### config.mk
export PLATFORM = asap7
export DESIGN_NAME = ins_feeder
export DESIGN_NICKNAME = d
export VERILOG_FILES = /design/src/rtl/csr_pkg.sv /design/src/rtl/expipe_pkg.sv /design/src/rtl/len5_pkg.sv /design/src/rtl/ins_feeder_buf.sv /design/src/rtl/ins_feeder.sv
export SDC_FILE = /design/constraint.sdc
export NUM_CORES = 1
export LEC_CHECK = 0
export ABC_AREA = 1
export BUFFER_PORTS_ARGS = -buffer_cell BUFx4_ASAP7_75t_R
export CAP_MARGIN = 20
export CORE_MARGIN = 2
export CORE_UTILIZATION = 55
export CORNER = BC
export CTS_BUF_LIST = BUFx4_ASAP7_75t_R
export DETAILED_ROUTE_END_ITERATION = 10
export MAX_ROUTING_LAYER = M5
export PLACE_DENSITY_LB_ADDON = 0.15
export SYNTH_ARGS = -nofsm -noshare
export SYNTH_HDL_FRONTEND = slang
export SYNTH_SLANG_ARGS = --single-unit
### constraint.sdc
# times in ps, capacitances in fF
create_clock -name clk_i -period 305 [get_ports clk_i]
set_clock_uncertainty 5 [all_clocks]
set_input_delay 45.75 -clock clk_i [delete_from_list [all_inputs] [get_ports clk_i]]
set_output_delay 45.75 -clock clk_i [all_outputs]
set_load 3 [all_outputs]
### src/rtl/csr_pkg.sv
// Exception cause encoding shared with the CSR unit.
package csr_pkg;
    typedef logic [3:0] except_code_t;
endpackage

### src/rtl/expipe_pkg.sv
// Execution-pipe shared types: feeder FSM states and stall-combining modes.
package expipe_pkg;
    typedef enum logic [1:0] {
        ST_IDLE  = 2'd0,
        ST_RUN   = 2'd1,
        ST_FLUSH = 2'd2,
        ST_HALT  = 2'd3
    } feeder_state_e;

    localparam int STALL_ALL = 0;
    localparam int STALL_ANY = 1;
endpackage

### src/rtl/len5_pkg.sv
// Core-wide instruction word geometry.
package len5_pkg;
    localparam int ILEN = 32;
endpackage

### src/rtl/ins_feeder_buf.sv
// Program buffer: DEPTH x WIDTH register file, one write port, one async read port.
// Latency: write lands on the next rising edge; read is combinational.
// Backpressure: none here; the feeder only writes when it has room.
module ins_feeder_buf #(
    parameter int DEPTH = 16,
    parameter int WIDTH = 32
) (
    input  logic                     clk_i,
    input  logic                     we_i,
    input  logic [$clog2(DEPTH)-1:0] waddr_i,
    input  logic [WIDTH-1:0]         wdata_i,
    input  logic [$clog2(DEPTH)-1:0] raddr_i,
    output logic [WIDTH-1:0]         rdata_o
);

    // Contents deliberately survive reset; the owner tracks validity by count.
    logic [WIDTH-1:0] mem_q [DEPTH];

    always_ff @(posedge clk_i) begin
        if (we_i) begin
            mem_q[waddr_i] <= wdata_i;
        end
    end

    assign rdata_o = mem_q[raddr_i];

endmodule

### src/rtl/ins_feeder.sv
// Instruction feeder: loads a program into a buffer, then replays it one word per cycle.
// Latency: ins_o is combinational from the buffer; one instruction issued per unstalled RUN cycle.
// Backpressure: loads gated by load_ready_o (IDLE and not full); issue held by the combined stall_i.
module ins_feeder
    import len5_pkg::*, csr_pkg::*, expipe_pkg::*;
#(
    parameter int DEPTH        = 16,
    parameter int NUM_STALL    = 2,
    parameter int STALL_MODE   = STALL_ALL,
    parameter int FLUSH_CYCLES = 2
) (
    input  logic                       clk_i,
    input  logic                       rst_n_i,
    input  logic                       load_valid_i,
    input  logic [ILEN-1:0]            load_ins_i,
    output logic                       load_ready_o,
    input  logic                       start_i,
    input  logic                       clr_i,
    input  logic [NUM_STALL-1:0]       stall_i,
    input  logic                       except_raised_i,
    input  except_code_t               except_code_i,
    output logic [ILEN-1:0]            ins_o,
    output logic                       ins_valid_o,
    output logic                       flush_o,
    output logic                       done_o,
    output except_code_t               except_code_o,
    output logic                       except_seen_o,
    output logic [$clog2(DEPTH+1)-1:0] issued_cnt_o
);

    localparam int PW = $clog2(DEPTH);
    localparam int CW = $clog2(DEPTH + 1);
    localparam int FW = (FLUSH_CYCLES > 1) ? $clog2(FLUSH_CYCLES) : 1;

    feeder_state_e state_q, state_d;
    logic [PW-1:0] rd_ptr_q, rd_ptr_d;
    logic [PW-1:0] wr_ptr_q, wr_ptr_d;
    logic [CW-1:0] count_q, count_d;
    logic [CW-1:0] issued_q, issued_d;
    logic [FW-1:0] flush_cnt_q, flush_cnt_d;
    except_code_t  except_code_q, except_code_d;
    logic          except_seen_q, except_seen_d;

    logic hold;
    logic last_entry;
    logic load_fire;

    assign hold       = (STALL_MODE == STALL_ANY) ? (|stall_i) : (&stall_i);
    assign last_entry = (CW'(rd_ptr_q) == (count_q - CW'(1)));
    assign load_fire  = load_valid_i && load_ready_o;

    ins_feeder_buf #(
        .DEPTH (DEPTH),
        .WIDTH (ILEN)
    ) u_buf (
        .clk_i   (clk_i),
        .we_i    (load_fire),
        .waddr_i (wr_ptr_q),
        .wdata_i (load_ins_i),
        .raddr_i (rd_ptr_q),
        .rdata_o (ins_o)
    );

    always_ff @(posedge clk_i or negedge rst_n_i) begin
        if (!rst_n_i) begin
            state_q       <= ST_IDLE;
            rd_ptr_q      <= '0;
            wr_ptr_q      <= '0;
            count_q       <= '0;
            issued_q      <= '0;
            flush_cnt_q   <= '0;
            except_code_q <= '0;
            except_seen_q <= 1'b0;
        end else begin
            state_q       <= state_d;
            rd_ptr_q      <= rd_ptr_d;
            wr_ptr_q      <= wr_ptr_d;
            count_q       <= count_d;
            issued_q      <= issued_d;
            flush_cnt_q   <= flush_cnt_d;
            except_code_q <= except_code_d;
            except_seen_q <= except_seen_d;
        end
    end

    always_comb begin
        state_d       = state_q;
        rd_ptr_d      = rd_ptr_q;
        wr_ptr_d      = wr_ptr_q;
        count_d       = count_q;
        issued_d      = issued_q;
        flush_cnt_d   = flush_cnt_q;
        except_code_d = except_code_q;
        except_seen_d = except_seen_q;
        case (state_q)
            ST_IDLE: begin
                if (load_fire) begin
                    wr_ptr_d = wr_ptr_q + PW'(1);
                    count_d  = count_q + CW'(1);
                end
                if (start_i && (count_q != '0)) begin
                    state_d       = ST_RUN;
                    rd_ptr_d      = '0;
                    issued_d      = '0;
                    except_seen_d = 1'b0;
                end
            end
            ST_RUN: begin
                // An exception freezes rd_ptr so the faulting entry stays identifiable.
                if (except_raised_i) begin
                    except_code_d = except_code_i;
                    except_seen_d = 1'b1;
                    flush_cnt_d   = '0;
                    state_d       = ST_FLUSH;
                end else if (!hold) begin
                    rd_ptr_d = rd_ptr_q + PW'(1);
                    issued_d = issued_q + CW'(1);
                    if (last_entry) begin
                        state_d = ST_HALT;
                    end
                end
            end
            ST_FLUSH: begin
                if (flush_cnt_q == FW'(FLUSH_CYCLES - 1)) begin
                    state_d = ST_HALT;
                end else begin
                    flush_cnt_d = flush_cnt_q + FW'(1);
                end
            end
            ST_HALT: begin
                if (clr_i) begin
                    state_d  = ST_IDLE;
                    count_d  = '0;
                    wr_ptr_d = '0;
                end else if (start_i) begin
                    state_d       = ST_RUN;
                    rd_ptr_d      = '0;
                    issued_d      = '0;
                    except_seen_d = 1'b0;
                end
            end
            default: state_d = ST_IDLE;
        endcase
    end

    // Status outputs decode straight from state so reset clears them without a clock.
    always_comb begin
        load_ready_o = 1'b0;
        ins_valid_o  = 1'b0;
        flush_o      = 1'b0;
        done_o       = 1'b0;
        case (state_q)
            ST_IDLE:  load_ready_o = (count_q < CW'(DEPTH));
            ST_RUN:   ins_valid_o  = 1'b1;
            ST_FLUSH: flush_o      = 1'b1;
            ST_HALT:  done_o       = 1'b1;
            default:  ;
        endcase
    end

    assign except_code_o = except_code_q;
    assign except_seen_o = except_seen_q;
    assign issued_cnt_o  = issued_q;

endmodule

### After elaboration in Yosys (flattened, before gate mapping)

Memory sizes are Yosys's and may differ from the RTL's.
Cells that the tools add are included.

* flip-flop bits (word level): 26
* RAM bits: 512
* input bits: 44
* output and inout bits: 46
* word-level logic and storage cells: 86
* memories kept: 1

* $add $sub $neg: 6
* magnitude comparators: 1
* eq/ne operators: 16
* mux-type cells: 40
* reductions and logical operators: 14

Memory list
* u_buf.mem_q: words 16, bits a word 32, rd ports 1, clocked after Yosys merged registers in 0, wr ports 1, line ins_feeder_buf.sv:17 `logic [WIDTH-1:0] mem_q [DEPTH];`

Operator list (number)
* $mux W5: 7
* $mux W4: 7
* $ne A2 B2 Y1 const B: 9
* $pmux W5 S3: 1
* $mux W2: 7
* $mux W1: 12
* $pmux W4 S3: 1
* $add A5 B1 Y5 const B: 2
* $pmux W5 S2: 1
* $reduce_and A5 Y1: 2
* $ne A3 B3 Y1 const B: 3
* $add A4 B1 Y4 const B: 2
* $pmux W2 S4: 1
* $pmux W4 S2: 1
* $reduce_and A2 Y1: 3
* $reduce_and A6 Y1: 1
* $eq A4 B5 Y1: 1
* $lt A5 B5 Y1 const B: 1
* $reduce_bool A5 Y1: 1
* $sub A5 B1 Y5 const B: 1
* $eq A2 B2 Y1 const B: 2
* $reduce_bool A2 Y1: 2
* $pmux W1 S3: 1
* $reduce_and A3 Y1: 1
* 6 further kinds: 7

### Depth between registers and ports, before layout

Gate-level depths: netlist of the first run.

* depth in word-level cells: 6
* mapped depth: 10
* gate-level depth less buffers: 8

### Hierarchy

A second synthesis of the first run with hierarchy kept.

* cells, all modules: 2996
* area, all modules: 392.362 um^2

Modules (own cells, without submodules)
* ins_feeder_buf: instances 1, cells an instance 2826, area an instance 368.684 um^2, seq. area each 149.299 um^2
* ins_feeder: instances 1, cells an instance 170, area an instance 23.678 um^2, seq. area each 9.856 um^2

### Worst setup path before layout of the first run

OpenSTA, ideal clock, no wires.

* path type: register to output
* from: reg rd_ptr_q[1]
* to: out ins_o[10]
* arrival: 195.0 ps
* data required time: 254.2 ps
* slack: 59.2 ps
* stages on the path, launching flop included: 11
* buffers on the path: 3
* path through: DFFASRHQNx1 -> BUFx3 -> INVx1 -> BUFx2 -> BUFx2 -> AO21x1 -> AO21x1 -> OA21x2 -> AOI21x1 -> OAI21x1 -> NAND2x1

* word-level cells in the longest chain between the ends: 1

Ends and longest elaborated chain
* from (decl): line ins_feeder.sv:36 `logic [PW-1:0] rd_ptr_q, rd_ptr_d;`
* from (signal assigned): line ins_feeder.sv:76 `rd_ptr_q <= rd_ptr_d;`
* $mem_v2 Z16 W32
* to (decl): line ins_feeder.sv:22 `output logic [ILEN-1:0] ins_o,`

No other way between the ends.

### Final worst setup path of the first run

* from: reg rd_ptr_q[0]
* to: out ins_o[21]

The elaborated chain is that of the path after synthesis.

==> results of run 1 <==
-- per-stage QoR --
step           setup WS (ps)  total power [mW]  hold WS [ps]  utilization  TNS (ps)
2_1_floorplan           59.2              7.58          23.8            -         0
3_3_place_gp            27.3              8.20          34.8        0.572         0
3_5_place_dp            23.4              8.23          35.8        0.572         0
4_1_cts                -43.8              10.3         0.233        0.611     -1279
5_1_grt                -53.5              10.7         0.578        0.615     -1626
6_report               -43.0              10.4          6.29        0.615     -1257
-- cell type report --
type | instances | area [sq um]
tie cells | 26 | 1.14
fillers | 3418 | 255
clock buffers | 134 | 13.7
clock inverters | 9 | 0.525
well taps | 238 | 6.94
flip-flops and latches | 538 | 159
multi-input cells | 1881 | 181
inverters | 225 | 10.1
repair buffers | 306 | 34.2
-- worst register-to-register path, stage delays in order (launching register included) --
cell and delay [ps]:
DFFASRHQNx1 57, AND3x4 29, NAND2x2 11, INVx1 8, AND3x1 41, NAND2x2 41
BUFx6f 37, NAND2x1 18, OA21x2 17
-- synth_stat cells (all sizes together) (2+ instances only) --
cell       instances  share of area
INV              225          0.027
DFFHQN           512           0.40
XOR2               5         0.0022
AOI22             27          0.011
AND3              18         0.0046
NOR2             179          0.043
OA211              2        0.00063
AO21             462           0.11
XNOR2              2        0.00087
NAND2            518           0.13
BUF              228          0.051
NAND3             14         0.0061
OAI21             64          0.020
AND2              11         0.0032
OA21             466           0.13
AOI21            108          0.034
DFFASRHQN         26          0.027
-- kinds of logic (layout without fill, tap and decap cells) --
kind of cell | Yosys count | in the layout
AO/OA/AOI/OAI | 1132 | 1132
XOR/XNOR | 7 | 7
buffers and inverters | 453 | 674
flip-flops | 538 | 538
other | 1 | 26
AND/OR/NAND/NOR | 742 | 742
-- how the worst min path moves through the flow --
stage,slack [ps],cells past startpoint,endpoint
final,6,3,u_buf.mem_q[4][28]
after global routing,0.6,3,u_buf.mem_q[6][28]
after CTS,0.2,3,u_buf.mem_q[0][26]
after detailed placement,36,1,except_seen_o
after global placement,35,1,except_seen_o
after floorplan,24,0,count_q[0]
-- power groups by stage --
stage | Combinational [mW] | Sequential, mW | Clock, mW
4_1_cts | 4.06 | 4.24 | 2.00
2_1_floorplan | 3.29 | 4.29 | 0
6_report | 4.10 | 4.25 | 2.01
3_5_place_dp | 3.89 | 4.34 | 0
3_3_place_gp | 3.87 | 4.33 | 0
5_1_grt | 4.27 | 4.28 | 2.11
-- routing by layer --
metal	share of wire	vias up	global-route usage
M2	0.39	14413	0.269
M1	-	9778	-
M7	0	-	-
M6	0	0	-
M3	0.47	1534	0.222
M4	0.12	185	0.0296
M5	0.020	0	0.0197
-- flip-flops by register name (all words and copies together), names as in the netlist --
register / count
count_q: 5
except_code_o: 4
except_seen_o: 1
flush_cnt_q: 1
issued_cnt_o: 5
rd_ptr_q: 4
state_q: 2
u_buf.mem_q: 512
wr_ptr_q: 4
-- timing repair --
item	CTS	global route
resized for setup	78	23
endpoints found under the setup margin	32	32
hold endpoints to repair	397	8
hold buffers	93	3
pin swaps	31	34
cloned	7	4
setup buffers	10	12
==> qor.yml, run 1 <==
core_sq_um: 662
yosysSeqAreaShare: 0.431
p_per_area_mw_per_mm2: 25400
avgViaCountPerCell: 7.72
p_int_mw: 7.10
synthAdderAreaFrac: 0
final_layout_size_suffix_gt1_frac: 0.309
critPathSlowestCell: "DFFASRHQNx1"
crit_chain: "BUFx6f, INVx6, BUFx6f, BUFx12f, AO21x1, OA21x2, AOI21x1, OAI21x1, NAND2x1, BUFx4"
syn_avg_cell_area_sq_um: 0.128
path_clk_slew_ps: 13
placed_cells: 3089
grt_first_pass_wirelength_microns: 12800
final_common_cell: "DFFHQNx1"
grt_pass1_vias: 23388
r2r-end: "u_buf.mem_q[9][1]"
fp.dieH_microns: 29.9
cts_num_sinks: 538
chipWidth_microns: 29.9
synth_area_sq_um: 369
root_buffer: "BUFx4"
drc: 0
switchingPower_mw: 3.26
grt_max_degree: 65
hpwl_microns: 5010
path_class: "reg2out"
maxSlewHeadroom: 0.512
design_area_sq_um: 407
wl_m4_microns: 1000
numCtsBuffers: 92
fin_cells: 3357
power_frac_seq: 0.410
fin_ws_ps: -43.0
start_util: 0.557
worst_ep_arrival_time_ps: 297
timing.critical_path.buf_inv: 5
synth_flop_cell: "DFFHQNx1"
synthArstFlopShare: 0.0483
p_leak_nw: 285
drv_slew: 0
ys_seq_elements: 538
place_congestion: 0.615
worst_slew_pin_slew_ps: 156
dieArea_sq_um: 894
area_growth_pct: 10.4
yosys_warnings: 1
htreeDepth: 3
rsz0062_at_grt: "true"
crit_start: "rd_ptr_q[0]"
clock_path_buffers: 3
r2r_setup_slack_ps: 30
setup_viol_count_final: 32
crit_family: "buffers and inverters"
path_depth: 10
synth_comb_area_leader: "compound AO/OA/AOI/OAI gates"
cp-start-kind: "flop"
dr.pass1.iters: 4
diodes: 0
yosysUniqueCellTypes: 32
wl_m2_microns: 3360
r2r-start: "count_q[4]"
critPathMaxStageDelay_ps: 46
p_sw_frac: 0.314
grtUsageTotal: 0.144
wl_m3_microns: 4010
routed_wl_microns: 8550
drt-wirelength-per-cell_microns: 2.55
vias: 25910
yosys.area_share.xor_xnor: 0.00304
cp-endpoint: "ins_o[21]"
clk_latency_ps: 81
reg2reg_depth: 8
max_freq_mhz: 2870
status: "finished, violations left"
synth_compound_area_frac: 0.305
finalHoldViolations: 0
period_needed_ps: 348
tritoncts: "built"
drtIter0Drc: 407
grt.overflow.total: 0
io_pins: 90
ir_worst_vdd_uv: 6680
worst-path-max-fanout: 22
violations: "negative setup slack"
worst_setup_path_end_kind: "output port"
synth_simple_gate_area_share: 0.183
layout_common_cells: "DFFHQNx1 (512), NAND2x1 (497), OA21x2 (466)"
dpl_cell_area_sq_um: 379
synth_cells: 2873
clkPwrFrac: 0.194
worst_path_most_repeated_cell: "BUFx6f"
fin_crit_sh: 1.14
required_ps: 254
max-cap-violations: 0
combinationalPowerShare: 0.396
ant_nets: 0
hp-start: "load_ins_i[28]"
final_nets: 3114
port_buffers: 89
rows: 95
worst_hold_path_type: "in2reg"
(Power assumes the default switching activity.)
==> run 2, diff against run 1 <==
Settings changed: SYNTH_HIERARCHICAL set to 1, SYNTH_MINIMUM_KEEP_SIZE set to 0.
==> qor.yml, run 2 <==
hpwl_microns: 5190  # +3.7%
worst_setup_path_end_kind: "output port"
io_pins: 90  # unchanged
path_class: "reg2out"
yosysUniqueCellTypes: 37  # +16%
dpl_cell_area_sq_um: 400  # +5.6%
avgViaCountPerCell: 7.62  # -1.3%
numCtsBuffers: 94  # +2.2%
synth_flop_cell: "DFFHQNx1"
place_ws_ps: 21.5  # -1.94 ps
tritoncts: "built"
regMostFlops: "u_buf/mem_q"
syn_avg_cell_area_sq_um: 0.131  # +2.0%
yosysSeqAreaShare: 0.406  # -0.0257
worstHoldPathCells: 5  # +2
final_common_cell: "NAND2x1"
ir_worst_vdd_uv: 11700  # +76%
status: "finished, violations left"
yosysTopAreaCell: "DFFHQNx1"
final_nets: 3262  # +4.8%
yosys_warnings: 33  # +32
finalHoldViolations: 0  # unchanged
vias: 26862  # +3.7%
dieArea_sq_um: 943  # +5.5%
htreeDepth: 3  # unchanged
chipWidth_microns: 30.7  # +2.7%
design_area_sq_um: 437  # +7.4%
timing.hold.ws_ps: 7.63  # +1.35 ps
final_layout_size_suffix_gt1_frac: 0.312  # +0.00240
setup_viol_count_final: 32  # unchanged
p_per_area_mw_per_mm2: 30500  # +20%
root_buffer: "BUFx4"
worst_hold_path_type: "in2reg"
fin_ws_ps: -46.3  # -3.27 ps
grt_max_degree: 49  # -25%
cts_num_sinks: 538  # unchanged
ys_seq_elements: 538  # unchanged
combinationalPowerShare: 0.500  # +0.104
fp.dieH_microns: 30.7  # +2.7%
worst_slew_pin_slew_ps: 157  # +0.976 ps
area_growth_pct: 11.4
wl_m3_microns: 4420  # +10%
worst-path-max-fanout: 33  # +50%
synth_cells: 2996  # +4.3%
yosys-top-cells-area: "DFFHQNx1 (38%), NAND2x1 (15%), OA21x2 (11%)"
clkPwrFrac: 0.160  # -0.034
dr.pass1.iters: 4  # unchanged
max_freq_mhz: 2850  # -0.93%
clock_path_buffers: 3  # unchanged
path_clk_slew_ps: 13  # about the same
grt.overflow.total: 0  # unchanged
synthArstFlopShare: 0.0483  # unchanged
layout_common_cells: "NAND2x1 (669), DFFHQNx1 (512), OA21x2 (431)"
drtIter0Drc: 410  # +0.74%
placed_cells: 3220  # +4.2%
routed_wl_microns: 9040  # +5.8%
fin_cells: 3527  # +5.1%
period_needed_ps: 351  # +3.27 ps
p_int_mw: 8.20  # +16%
rows: 98  # +3.2%
cp-start-kind: "flop"
p_leak_nw: 290  # +1.7%
max-cap-violations: 0  # unchanged
switchingPower_mw: 5.12  # +57%
largest_register_ffs: 512  # unchanged
core_sq_um: 704  # +6.4%
grt_pass1_vias: 24541  # +4.9%
reg2reg_depth: 7  # -1
setup_tns_ps: -1178  # +78.5 ps
port_buffers: 89  # unchanged
wl_m2_microns: 3600  # +7.1%
fin_crit_sh: 1.15  # +0.0107
drv_slew: 0  # unchanged
grtUsageTotal: 0.144  # about the same
yosysMostFrequentCell: "NAND2x1"
required_ps: 254  # about the same
place_congestion: 0.600  # -2.4%
synth_top_area_share: 0.381  # -0.0241
start_util: 0.557  # about the same
synth_area_sq_um: 392  # +6.3%
diodes: 0  # unchanged
p_sw_frac: 0.384  # +0.0697
clk_latency_ps: 80  # about the same
drt-wirelength-per-cell_microns: 2.56  # +0.72%
power_frac_seq: 0.341  # -0.069
grt_first_pass_wirelength_microns: 13400  # +4.6%
maxSlewHeadroom: 0.509  # -0.00305
wl_m4_microns: 825  # -18%
drc: 0  # unchanged
synth_common_cells: "NAND2x1 (682), DFFHQNx1 (512), OA21x2 (431)"
ant_nets: 0  # unchanged
worst_ep_arrival_time_ps: 301  # +3 ps
rsz0062_at_grt: "true"
fillers: 3729  # +9.1%
violations: "negative setup slack"
run 2: cell types whose count changed after synthesis, moves of 27 or more:
cell / before / now
OAI21x1: 64 / 126
BUFx3: 45 / 72
AOI21x1: 108 / 362
BUFx2: 161 / 113
NOR2x1: 178 / 211
NAND2x1: 501 / 682
INVx1: 224 / 148
AO21x1: 462 / 160
OA21x2: 466 / 431
AOI22x1: 27 / 0
run 2: per-stage QoR:
stage	utilization	total power, mW
3_5_place_dp	0.568	10.5
6_report	0.621	13.3
3_3_place_gp	0.568	10.4
4_1_cts	0.610	13.0
2_1_floorplan	-	9.57
5_1_grt	0.621	13.7
run 2: final timing paths:
path	startpoint	to	slack (ps)
worst min-delay path	load_ins_i[6]	u_buf/mem_q[5][6]	8
worst max-delay path	rd_ptr_q[1]	ins_o[7]	-46
min in group asynchronous	rst_n_i	except_code_o[2]	10
worst max register to register	state_q[0]	u_buf/mem_q[4][12]	14
max in group asynchronous	rst_n_i	issued_cnt_o[1]	259
worst min register to register	flush_cnt_q	flush_cnt_q	35
run 2: cell families after synthesis:
family | share of synthesized area
compound gates | 0.296
xor+xnor | 0.00531
buf+inv | 0.0752
other cells | 0.000111
flops | 0.406
simple gates | 0.217
run 2: critical path, cell delays in order, from the launching register on:
cell,delay (ps)
DFFASRHQNx1,49
INVx3,19
INVx11,16
BUFx4,44
AOI21x1,14
AOI21x1,9
NAND2x1,13
NAND2x1,8
NAND2x1,12
BUFx4f,15
run 2: layout make-up:
cell class              instances  area (sq um)  share of cell area
well taps                     246          7.17              0.0164
inverters                     155          7.44              0.0170
clock inverters                13         0.773             0.00177
repair buffers                340          41.3              0.0946
tie cells                      26          1.14             0.00260
multi-input cells            2059           205               0.468
flip-flops and latches        538           159               0.364
repair inverters                4         0.569             0.00130
clock buffers                 146          14.9              0.0341
run 2: power by group through the flow:
stage	Sequential, mW	Combinational (mW)	Clock, mW
after floorplan	4.57	5.00	0
after global placement	4.62	5.80	0
after detailed placement	4.63	5.84	0
after CTS	4.53	6.30	2.13
after global routing	4.57	6.92	2.23
final	4.53	6.66	2.12
run 2: layer usage:
layer	track usage	up-vias	share of wire
M1	-	10193	-
M6	-	0	0
M7	-	-	0
M2	0.267	15051	0.40
M4	0.0245	183	0.091
M5	0.0202	0	0.022
M3	0.227	1435	0.49
run 2: repair_timing:
action | CTS | global route
hold buffers | 91 | 2
setup endpoints to repair | 32 | 32
cloned | 11 | 20
gates resized for setup | 108 | 85
pin swaps | 3 | 14
hold endpoints to repair | 471 | 3
setup buffers | 8 | 16
==> run 3, diff against run 2 <==
Settings changed: ABC_AREA 1 to 0, CAP_MARGIN 20 to 25, CORE_ASPECT_RATIO set to 0.8.
==> qor.yml, run 3 <==
port_buffers: 89  # unchanged
yosysMostFrequentCell: "DFFHQNx1"
synth_common_cells: "DFFHQNx1 (512), AO21x1 (471), NOR2x1 (461)"
crit_family: "compound AO/OA/AOI/OAI gates"
htreeDepth: 3  # unchanged
grt_max_degree: 53  # +8.2%
worst_slew_pin_slew_ps: 152  # -5.31 ps
final_layout_size_suffix_gt1_frac: 0.314  # +0.00213
drtIter0Drc: 675  # +65%
max_freq_mhz: 2840  # -0.35%
setup_viol_count_final: 32  # unchanged
place_ws_ps: 23.9  # +2.45 ps
root_buffer: "BUFx4"
cp-start-kind: "flop"
r2r_setup_slack_ps: 21  # +7 ps
path_clk_slew_ps: 14  # about the same
yosysUniqueCellTypes: 38  # +2.7%
status: "finished, violations left"
ant_nets: 0  # unchanged
final_common_cell: "DFFHQNx1"
rsz0062_at_grt: "true"
critPathMaxStageDelay_ps: 49  # about the same
worst_hold_path_type: "in2reg"
fin_crit_sh: 1.16  # +0.00402
area_growth_pct: 12.1
finalHoldViolations: 0  # unchanged
crit_chain: "INVx3, INVx4, BUFx10, OA211x2, OA33x2, AND2x2, BUFx6f"
yosysTopAreaCell: "DFFHQNx1"
synth_flop_cell: "DFFHQNx1"
io_pins: 90  # unchanged
vias: 25675  # -4.4%
clk_latency_ps: 80  # about the same
grt_first_pass_wirelength_microns: 12700  # -5.3%
rows: 84  # -14%
drv_slew: 0  # unchanged
timing.hold.ws_ps: 6.10  # -1.54 ps
layout_common_cells: "DFFHQNx1 (512), AO21x1 (471), NOR2x1 (461)"
routed_wl_microns: 8480  # -6.2%
worst_ep_arrival_time_ps: 302  # about the same
drt-wirelength-per-cell_microns: 2.55  # -0.37%
worst_setup_path_end_kind: "output port"
grt_pass1_vias: 22957  # -6.5%
violations: "negative setup slack"
reg2reg_depth: 8  # +1
path_class: "reg2out"
hp-start: "load_ins_i[29]"
grtUsageTotal: 0.145  # about the same
cts_num_sinks: 538  # unchanged
max-cap-violations: 0  # unchanged
r2r-start: "count_q[4]"
grt.overflow.total: 0  # unchanged
synth_area_sq_um: 363  # -7.4%
dpl_cell_area_sq_um: 369  # -7.7%
final_nets: 3092  # -5.2%
syn_avg_cell_area_sq_um: 0.128  # -2.2%
setup_tns_ps: -1363  # -185 ps
period_needed_ps: 353  # +1.22 ps
p_per_area_mw_per_mm2: 31200  # +2.5%
start_util: 0.559  # +0.00183
ys_seq_elements: 538  # unchanged
maxSlewHeadroom: 0.526  # +0.0166
fp.dieH_microns: 27.0  # -12%
hold_path_end: "u_buf/mem_q[5][29]"
yosys_warnings: 33  # unchanged
diodes: 0  # unchanged
design_area_sq_um: 407  # -6.8%
r2r-end: "u_buf/mem_q[3][15]"
avgViaCountPerCell: 7.73  # +1.5%
finalCoreUtilization: 0.626  # +0.00572
p_leak_nw: 262  # -9.6%
required_ps: 254  # about the same
synthArstFlopShare: 0.0483  # unchanged
dr.pass1.iters: 4  # unchanged
critPathSlowestCell: "DFFASRHQNx1"
synth_cells: 2837  # -5.3%
dieArea_sq_um: 884  # -6.3%
tritoncts: "built"
drc: 0  # unchanged
fin_ws_ps: -47.5  # -1.23 ps
ir_worst_vdd_uv: 7330  # -38%
worstHoldPathCells: 3  # -2
regMostFlops: "u_buf/mem_q"
hpwl_microns: 4690  # -9.7%
timing.critical_path.buf_inv: 4  # unchanged
clock_path_buffers: 3  # unchanged
yosysSeqAreaShare: 0.438  # +0.0323
worst-path-max-fanout: 31  # -6.1%
chipWidth_microns: 32.7  # +6.6%
synth_top_area_share: 0.411  # +0.0303
largest_register_ffs: 512  # unchanged
yosys-top-cells-area: "DFFHQNx1 (41%), AO21x1 (11%), NOR2x1 (11%)"
place_congestion: 0.595  # -0.95%
numCtsBuffers: 90  # -4.3%
core_sq_um: 650  # -7.7%
run 3: changes by cell type after synthesis, moves of 16 or more:
cell,change
OA33x2,+64
AOI21x1,-361
NOR2x1,+250
BUFx3,-33
OA211x2,+258
BUFx2,+29
AO21x1,+311
BUFx6f,+16
OAI21x1,-117
OA21x2,-355
INVx1,+137
NAND2x1,-354
AND2x2,+19
NAND2x2,-17
run 3: cell type report:
| class | instances | area [sq um] |
|---|---|---|
| clock inverters | 18 | 1.05 |
| inverters | 287 | 12.7 |
| tie cells | 26 | 1.14 |
| fillers | 3287 | 243 |
| flip-flops and latches | 538 | 159 |
| repair buffers | 345 | 41.8 |
| multi-input cells | 1760 | 171 |
| well taps | 211 | 6.15 |
| clock buffers | 135 | 13.8 |
run 3: tightest hold or removal path: stages:
cell and delay, ps:
BUFx2 10, BUFx4 23, AO21x1 20
run 3: layer usage:
layer	vias to the layer above	routed length (microns)	GRT usage
M7	-	0	-
M6	0	0	-
M5	0	182	0.0195
M4	189	945	0.0291
M3	1590	3850	0.211
M2	14066	3510	0.283
M1	9830	-	-
run 3: repair_timing:
item | CTS | global route
hold buffers | 93 | 2
setup endpoints to repair | 32 | 32
cloned | 38 | 5
pin swaps | 66 | 53
setup buffers | 19 | 2
endpoints found under the hold margin | 550 | 2
gates resized for setup | 190 | 19
run 3: how the worst max path moves through the flow:
stage                           start   endpoint  slack, ps  cells past startpoint
after floorplan           rd_ptr_q[0]   ins_o[0]         51                      7
after global placement    rd_ptr_q[1]  ins_o[30]         26                      8
after detailed placement  rd_ptr_q[1]  ins_o[28]         24                      8
after CTS                 rd_ptr_q[1]  ins_o[11]        -51                      9
after global routing      rd_ptr_q[1]  ins_o[24]        -60                      9
final                     rd_ptr_q[0]  ins_o[17]        -48                      7
run 3: cell families after synthesis:
group | count (synthesis) | synth area share
AOI/OAI and AO/OA | 882 | 0.248
buffers and inverters | 538 | 0.0997
xor gates and xnor gates | 4 | 0.00181
and+or+nand+nor | 874 | 0.213
other | 1 | 0.000120
DFF | 538 | 0.438
run 3: power by group:
group | leakage (nW) | total, mW | internal [mW] | switching (mW)
Clock | 10.9 | 2.04 | 1.06 | 0.984
Combinational | 181 | 5.91 | 3.43 | 2.48
Sequential | 70.0 | 4.77 | 4.13 | 0.641
Total | 262 | 12.7 | 8.62 | 4.10
run 3: metrics by stage:
step / cells / power, mW
2_1_floorplan: 2862 / 8.99
3_3_place_gp: 3009 / 9.75
3_5_place_dp: 3009 / 9.78
4_1_cts: 3312 / 12.7
5_1_grt: 3320 / 13.1
6_report: 3320 / 12.7
